<file path="config.mk">
export PLATFORM = ihp-sg13g2
export DESIGN_NAME = program_sequencer_flat
export DESIGN_NICKNAME = d
export VERILOG_FILES = /design/src/rtl/program_sequencer_if.sv /design/src/rtl/program_sequencer.sv /design/src/flat_wrapper.sv
export SDC_FILE = /design/constraint.sdc
export NUM_CORES = 1
export LEC_CHECK = 0
export BUFFER_PORTS_ARGS = -buffer_cell sg13g2_buf_2
export CAP_MARGIN = 20
export CORE_UTILIZATION = 64
export DETAILED_ROUTE_END_ITERATION = 6
export HOLD_SLACK_MARGIN = 0.15
export PLACE_DENSITY = 0.93
export SLEW_MARGIN = 0
export SYNTH_ARGS = -nofsm -noshare
export SYNTH_HDL_FRONTEND = slang
export SYNTH_SLANG_ARGS = --single-unit
</file>
<file path="constraint.sdc">
create_clock -name clk -period 2.9 [get_ports clk]
set_clock_uncertainty 0.15 [all_clocks]
set_input_delay 0 -clock clk [delete_from_list [all_inputs] [get_ports clk]]
set_output_delay 0 -clock clk [all_outputs]
set_load 0.05 [all_outputs]
</file>
<file path="src/rtl/program_sequencer_if.sv">
// program_sequencer_if: load/start/abort controls and issue outputs of program_sequencer.
//   master drives load_en, load_addr[3:0], load_data[3:0], start, abort (and step with SEQ_SINGLE_STEP_EN)
//   slave drives instruction[3:0], instr_valid, pc[3:0], busy, done, instr_count[4:0]
interface program_sequencer_if;
  logic load_en, start, abort, instr_valid, busy, done;
  logic [3:0] load_addr, load_data, instruction, pc;
  logic [4:0] instr_count;
`ifdef SEQ_SINGLE_STEP_EN
  logic step;
  modport master (output load_en, load_addr, load_data, start, abort, step,
                  input instruction, instr_valid, pc, busy, done, instr_count);
  modport slave (input load_en, load_addr, load_data, start, abort, step,
                 output instruction, instr_valid, pc, busy, done, instr_count);
`else
  modport master (output load_en, load_addr, load_data, start, abort,
                  input instruction, instr_valid, pc, busy, done, instr_count);
  modport slave (input load_en, load_addr, load_data, start, abort,
                 output instruction, instr_valid, pc, busy, done, instr_count);
`endif
endinterface

</file>
<file path="src/rtl/program_sequencer.sv">
// program_sequencer: 16x4 program memory stepped out to an instruction decoder, one opcode per two cycles.
//   clk, rst_n (async active-low); bus: program_sequencer_if.slave (load port, start/abort, issue outputs)
//   SEQ_SINGLE_STEP_EN adds bus.step and a WAIT_STEP state between FETCH and ISSUE.
module program_sequencer (
  input  logic clk,
  input  logic rst_n,
  program_sequencer_if.slave bus
);
  localparam logic [3:0] HALT = 4'hF, NOP = 4'hC;
  typedef enum logic [2:0] {IDLE, FETCH, WAIT_STEP, ISSUE, DONE} state_t;
  state_t state, next;
  logic [3:0] mem [16];
  logic [3:0] ir, pc, op, instruction;
  logic [4:0] cnt;
  logic instr_valid, done;
  always_ff @(posedge clk)
    if (bus.load_en && state == IDLE) mem[bus.load_addr] <= bus.load_data;
  // opcode heading for ISSUE: straight from memory in FETCH, from ir when leaving WAIT_STEP
  assign op = state == FETCH ? mem[pc] : ir;
  // HALT retires directly from fetch (or the step wait), so Done follows the last issue by two cycles
  always_comb begin
    next = state;
    case (state)
      IDLE:      next = bus.start ? FETCH : IDLE;
`ifdef SEQ_SINGLE_STEP_EN
      FETCH:     next = WAIT_STEP;
      WAIT_STEP: next = !bus.step ? WAIT_STEP : ir == HALT ? DONE : ISSUE;
`else
      FETCH:     next = op == HALT ? DONE : ISSUE;
`endif
      ISSUE:     next = pc == 4'd15 ? DONE : FETCH;
      default:   next = IDLE;
    endcase
    if (bus.abort && state != IDLE) next = IDLE;
  end
  always_ff @(posedge clk or negedge rst_n)
    if (!rst_n) begin
      state       <= IDLE;
      pc          <= '0;
      cnt         <= '0;
      ir          <= NOP;
      instruction <= NOP;
      instr_valid <= 1'b0;
      done        <= 1'b0;
    end else begin
      state       <= next;
      instr_valid <= next == ISSUE;
      instruction <= next == ISSUE ? op : NOP;
      done        <= next == DONE;
      if (state == FETCH) ir <= mem[pc];
      if (state == IDLE && bus.start) begin
        pc  <= '0;
        cnt <= '0;
      end
      if (state == ISSUE) begin
        cnt <= cnt + 5'd1;
        if (pc != 4'd15 && !bus.abort) pc <= pc + 4'd1;
      end
    end
  assign bus.instruction = instruction;
  assign bus.instr_valid = instr_valid;
  assign bus.pc          = pc;
  assign bus.busy        = state != IDLE;
  assign bus.done        = done;
  assign bus.instr_count = cnt;
endmodule

</file>
<file path="src/flat_wrapper.sv">
// flat-port wrapper written by rule: the top's interface ports become plain ports
module program_sequencer_flat 
  (clk, rst_n, bus_load_en, bus_load_addr, bus_load_data, bus_start, bus_abort, bus_instruction, bus_instr_valid, bus_pc, bus_busy, bus_done, bus_instr_count);
  program_sequencer_if bus_i ();
  input  logic clk;
  input  logic rst_n;
  input wire logic [$bits(bus_i.load_en)-1:0] bus_load_en;
  input wire logic [$bits(bus_i.load_addr)-1:0] bus_load_addr;
  input wire logic [$bits(bus_i.load_data)-1:0] bus_load_data;
  input wire logic [$bits(bus_i.start)-1:0] bus_start;
  input wire logic [$bits(bus_i.abort)-1:0] bus_abort;
  output wire logic [$bits(bus_i.instruction)-1:0] bus_instruction;
  output wire logic [$bits(bus_i.instr_valid)-1:0] bus_instr_valid;
  output wire logic [$bits(bus_i.pc)-1:0] bus_pc;
  output wire logic [$bits(bus_i.busy)-1:0] bus_busy;
  output wire logic [$bits(bus_i.done)-1:0] bus_done;
  output wire logic [$bits(bus_i.instr_count)-1:0] bus_instr_count;
  assign bus_i.load_en = bus_load_en;
  assign bus_i.load_addr = bus_load_addr;
  assign bus_i.load_data = bus_load_data;
  assign bus_i.start = bus_start;
  assign bus_i.abort = bus_abort;
  assign bus_instruction = bus_i.instruction;
  assign bus_instr_valid = bus_i.instr_valid;
  assign bus_pc = bus_i.pc;
  assign bus_busy = bus_i.busy;
  assign bus_done = bus_i.done;
  assign bus_instr_count = bus_i.instr_count;
  program_sequencer u_core (.clk(clk), .rst_n(rst_n), .bus(bus_i));
endmodule
</file>
==> impl_metrics.py <==
metrics = {
    "status": {
        "status": "finished, violations left",
        "violations": "max-fanout violations",
    },
    "power_and_ir_drop": {
        "vdd.ir_drop.worst_mv": 3.956,
        "seqPwrFrac_pct": 60.9,
        "power_density_mw_per_mm2": 440.7,
        "p_leak_nw": 196.0,
        "fin_total_pwr_mw": 3.924,
        "internal_power_mw": 3.053,
        "combPwrFrac_pct": 20.3,
        "power.share.switching_pct": 22.17,
        "power_switching_uw": 870.1,
        "clkPwrFrac_pct": 18.8,
    },
    "setup_path": {
        "crit_type": "flip-flop to flip-flop",
        "crit_path_start_kind": "flip-flop",
        "crit_arrival_ns": 2.31,
        "reg2reg_to": "u_core.mem[4][3]",
        "critical_path_required_ns": 2.97,
        "critPathLaunch": "u_core.bus.done",
        "crit_path_max_fanout": 5,
        "regToRegSetupSlack_ns": 0.66,
        "endpoint_kind": "flip-flop",
        "reg2reg_from": "u_core.bus.done",
        "rr_worst_depth": 7,
    },
    "timing": {
        "worst_pin_slew_ns": 0.3659,
        "hold_ws_ns": 0.1680,
        "max_slew_margin_pct": 85.41,
        "drv_fanout": 1,
        "rsz0062_at_grt": "false",
        "hold_viol": 0,
        "min_period_over_period_pct": 77.16,
        "achievable-frequency_mhz": 446.9,
        "fin_crit_ns": 2.238,
        "finalSetupViolCount": 0,
        "setup_tns_ns": 0,
        "finalMaxSlewViolations": 0,
    },
    "synth": {
        "ys_seq_elements": 84,
        "yosysSeqAreaShare_pct": 56.17,
        "postSynthAreaPerCell_um2": 23.41,
        "syn_area_mm2": 0.007327,
        "netlist_instances": 313,
        "ys_types": 35,
        "yosys_warnings": 1,
    },
    "floorplanning": {
        "core_mm2": 0.01088,
        "io_pins": 29,
        "core.rowCount": 27,
        "die_h_um": 142.0,
        "die_x_um": 142.0,
        "start_util_pct": 67.37,
        "dieArea_mm2": 0.02016,
        "tap_cells": 0,
    },
    "run": {
        "cap_violations": 0,
    },
    "route": {
        "drtIter0Drc": 206,
        "wirelength_mm": 13.48,
        "wire_per_inst_um": 28.74,
        "vias": 2869,
        "via_per_inst": 6.117,
        "dr.pass1.iters": 4,
        "ant_nets": 0,
        "drc_errors": 0,
    },
    "clock_tree": {
        "cts_buffer_depth": 2,
        "tritoncts": "built",
        "ctsHoldBuffers": 29,
        "numCtsBuffers": 17,
        "postCtsResizedCells": 0,
        "worstSkewPairLatency_ns": 0.34,
        "cts_sinks": 84,
        "clockRootBuffer": "buf_4",
        "post-cts-setup-buffers": 0,
        "clkTransAtPathRegs_ns": 0.04,
        "ctsHtreeMaxLevel": 4,
    },
    "final_layout": {
        "layout_commonest_cell": "dfrbpq_1",
        "antenna_cells": 0,
        "area_growth_syn_to_layout_pct": 21.52,
        "drive_gt1_share_pct": 12.58,
        "layout_common_cells": "dfrbpq_1 (84), mux2_1 (74), tiehi (64)",
        "nFillCells": 353,
        "nets": 472,
        "fin_util_pct": 81.87,
        "instances_no_fill": 469,
    },
    "grt": {
        "grt_pass1_vias": 2997,
        "grt.total_usage_pct": 9.811,
        "grt_remaining_overflow": 0,
        "grt_max_degree": 17,
        "antenna_found_initial": 0,
        "grt_first_pass_wirelength_mm": 21.33,
    },
    "placement": {
        "place.gp.congestion": 0.4843,
        "port_buffers": 28,
        "placed_cells": 411,
        "place_hpwl_mm": 9.347,
    },
    "worst_hold_path": {
        "min_to": "u_core.mem[11][2]",
        "hold_start": "u_core.mem[11][2]",
        "hold_class": "flip-flop to flip-flop",
        "hold_path_depth": 1,
    },
}
logic make-up (layout without fill, tap and decap cells):
| family | after synthesis | in the layout | share of synthesized area, % |
|---|---|---|---|
| flops | 84 | 84 | 56.17 |
| mux | 89 | 89 | 25.14 |
| xor+xnor | 3 | 3 | 0.5944 |
| buf+inv | 26 | 119 | 3.863 |
| other cells | 1 | 64 | 0.09906 |
| compound gates | 15 | 15 | 2.179 |
| simple gates | 95 | 95 | 11.96 |
layout make-up:
type / instances / area, um^2 / area share (%)
flip-flops and latches: 84 / 4115 / 46.22
multi-input cells: 202 / 2921 / 32.81
repair buffers: 78 / 880.0 / 9.884
tie cells: 64 / 464.5 / 5.217
clock buffers: 17 / 391.9 / 4.402
clock inverters: 12 / 65.32 / 0.7336
inverters: 12 / 65.32 / 0.7336
worst max-delay path, stage by stage (launching register included):
cell           delay (ns)
dfrbpq_1             0.20
or2_1                0.13
nor2_2               0.14
nand4_1              0.23
dlygate4sd3_1        0.52
nor2b_2              0.14
mux2_1               0.20
dlygate4sd3_1        0.39
how the worst max path moves through the flow:
stage / to / slack (ns) / cells past startpoint
after floorplan: u_core.bus.done / 1.35 / 6
after global placement: u_core.bus.done / 1.18 / 6
after detailed placement: u_core.state[0] / 1.03 / 6
after CTS: u_core.mem[4][3] / 0.74 / 7
after global routing: u_core.mem[4][3] / 0.56 / 7
final: u_core.mem[4][3] / 0.66 / 7
Yosys cell counts (all sizes together):
| cell type | instances | share of area [%] |
|---|---|---|
| a21o | 3 | 0.52 |
| a21oi | 1 | 0.12 |
| a221oi | 2 | 0.40 |
| a22oi | 1 | 0.15 |
| and2 | 7 | 0.87 |
| and3 | 1 | 0.17 |
| buf | 14 | 3.0 |
| dfrbpq | 84 | 56 |
| inv | 12 | 0.89 |
| mux2 | 78 | 19 |
| mux4 | 11 | 5.7 |
| nand2 | 12 | 1.2 |
| nand2b | 8 | 0.99 |
| nand3 | 7 | 0.87 |
| nand3b | 5 | 0.87 |
| nand4 | 2 | 0.30 |
| nor2 | 31 | 3.2 |
| nor2b | 5 | 0.67 |
| nor3 | 9 | 1.5 |
| nor4 | 3 | 0.59 |
| o21ai | 8 | 0.99 |
| or2 | 4 | 0.50 |
| or3 | 1 | 0.17 |
| tiehi | 1 | 0.099 |
| xor2 | 3 | 0.59 |
stage by stage:
step           setup WS [ns]  area (um^2)
2_1_floorplan          1.345         7784
3_3_place_gp           1.178         7972
3_5_place_dp           1.033         7972
4_1_cts               0.7443         8903
5_1_grt               0.5613         8903
6_report              0.6625         8903
power groups by stage:
stage                     registers (mW)  logic [mW]  clock network (mW)
after detailed placement            2.40       0.719                   0
after CTS                           2.38       0.776               0.742
after global routing                2.42       0.863               0.796
after global placement              2.39       0.694                   0
final                               2.39       0.797               0.739
after floorplan                     2.35       0.546                   0
metal layers:
layer | vias up | GRT usage, % | routed length [um]
Metal1 | 1429 | - | -
Metal2 | 1369 | 25.43 | 7042
Metal3 | 71 | 14.91 | 5884
Metal4 | 0 | 0.1154 | 554
Metal5 | - | 0 | 0
flip-flops by register name (all words and copies together), names as in the netlist:
signal / cells
u_core.state: 2
u_core.ir: 4
u_core.mem: 64
u_core.bus.instr_count: 5
u_core.bus.instruction: 4
u_core.bus.done: 1
u_core.bus.pc: 4
Note: power is estimated with default switching activity, not from simulation.
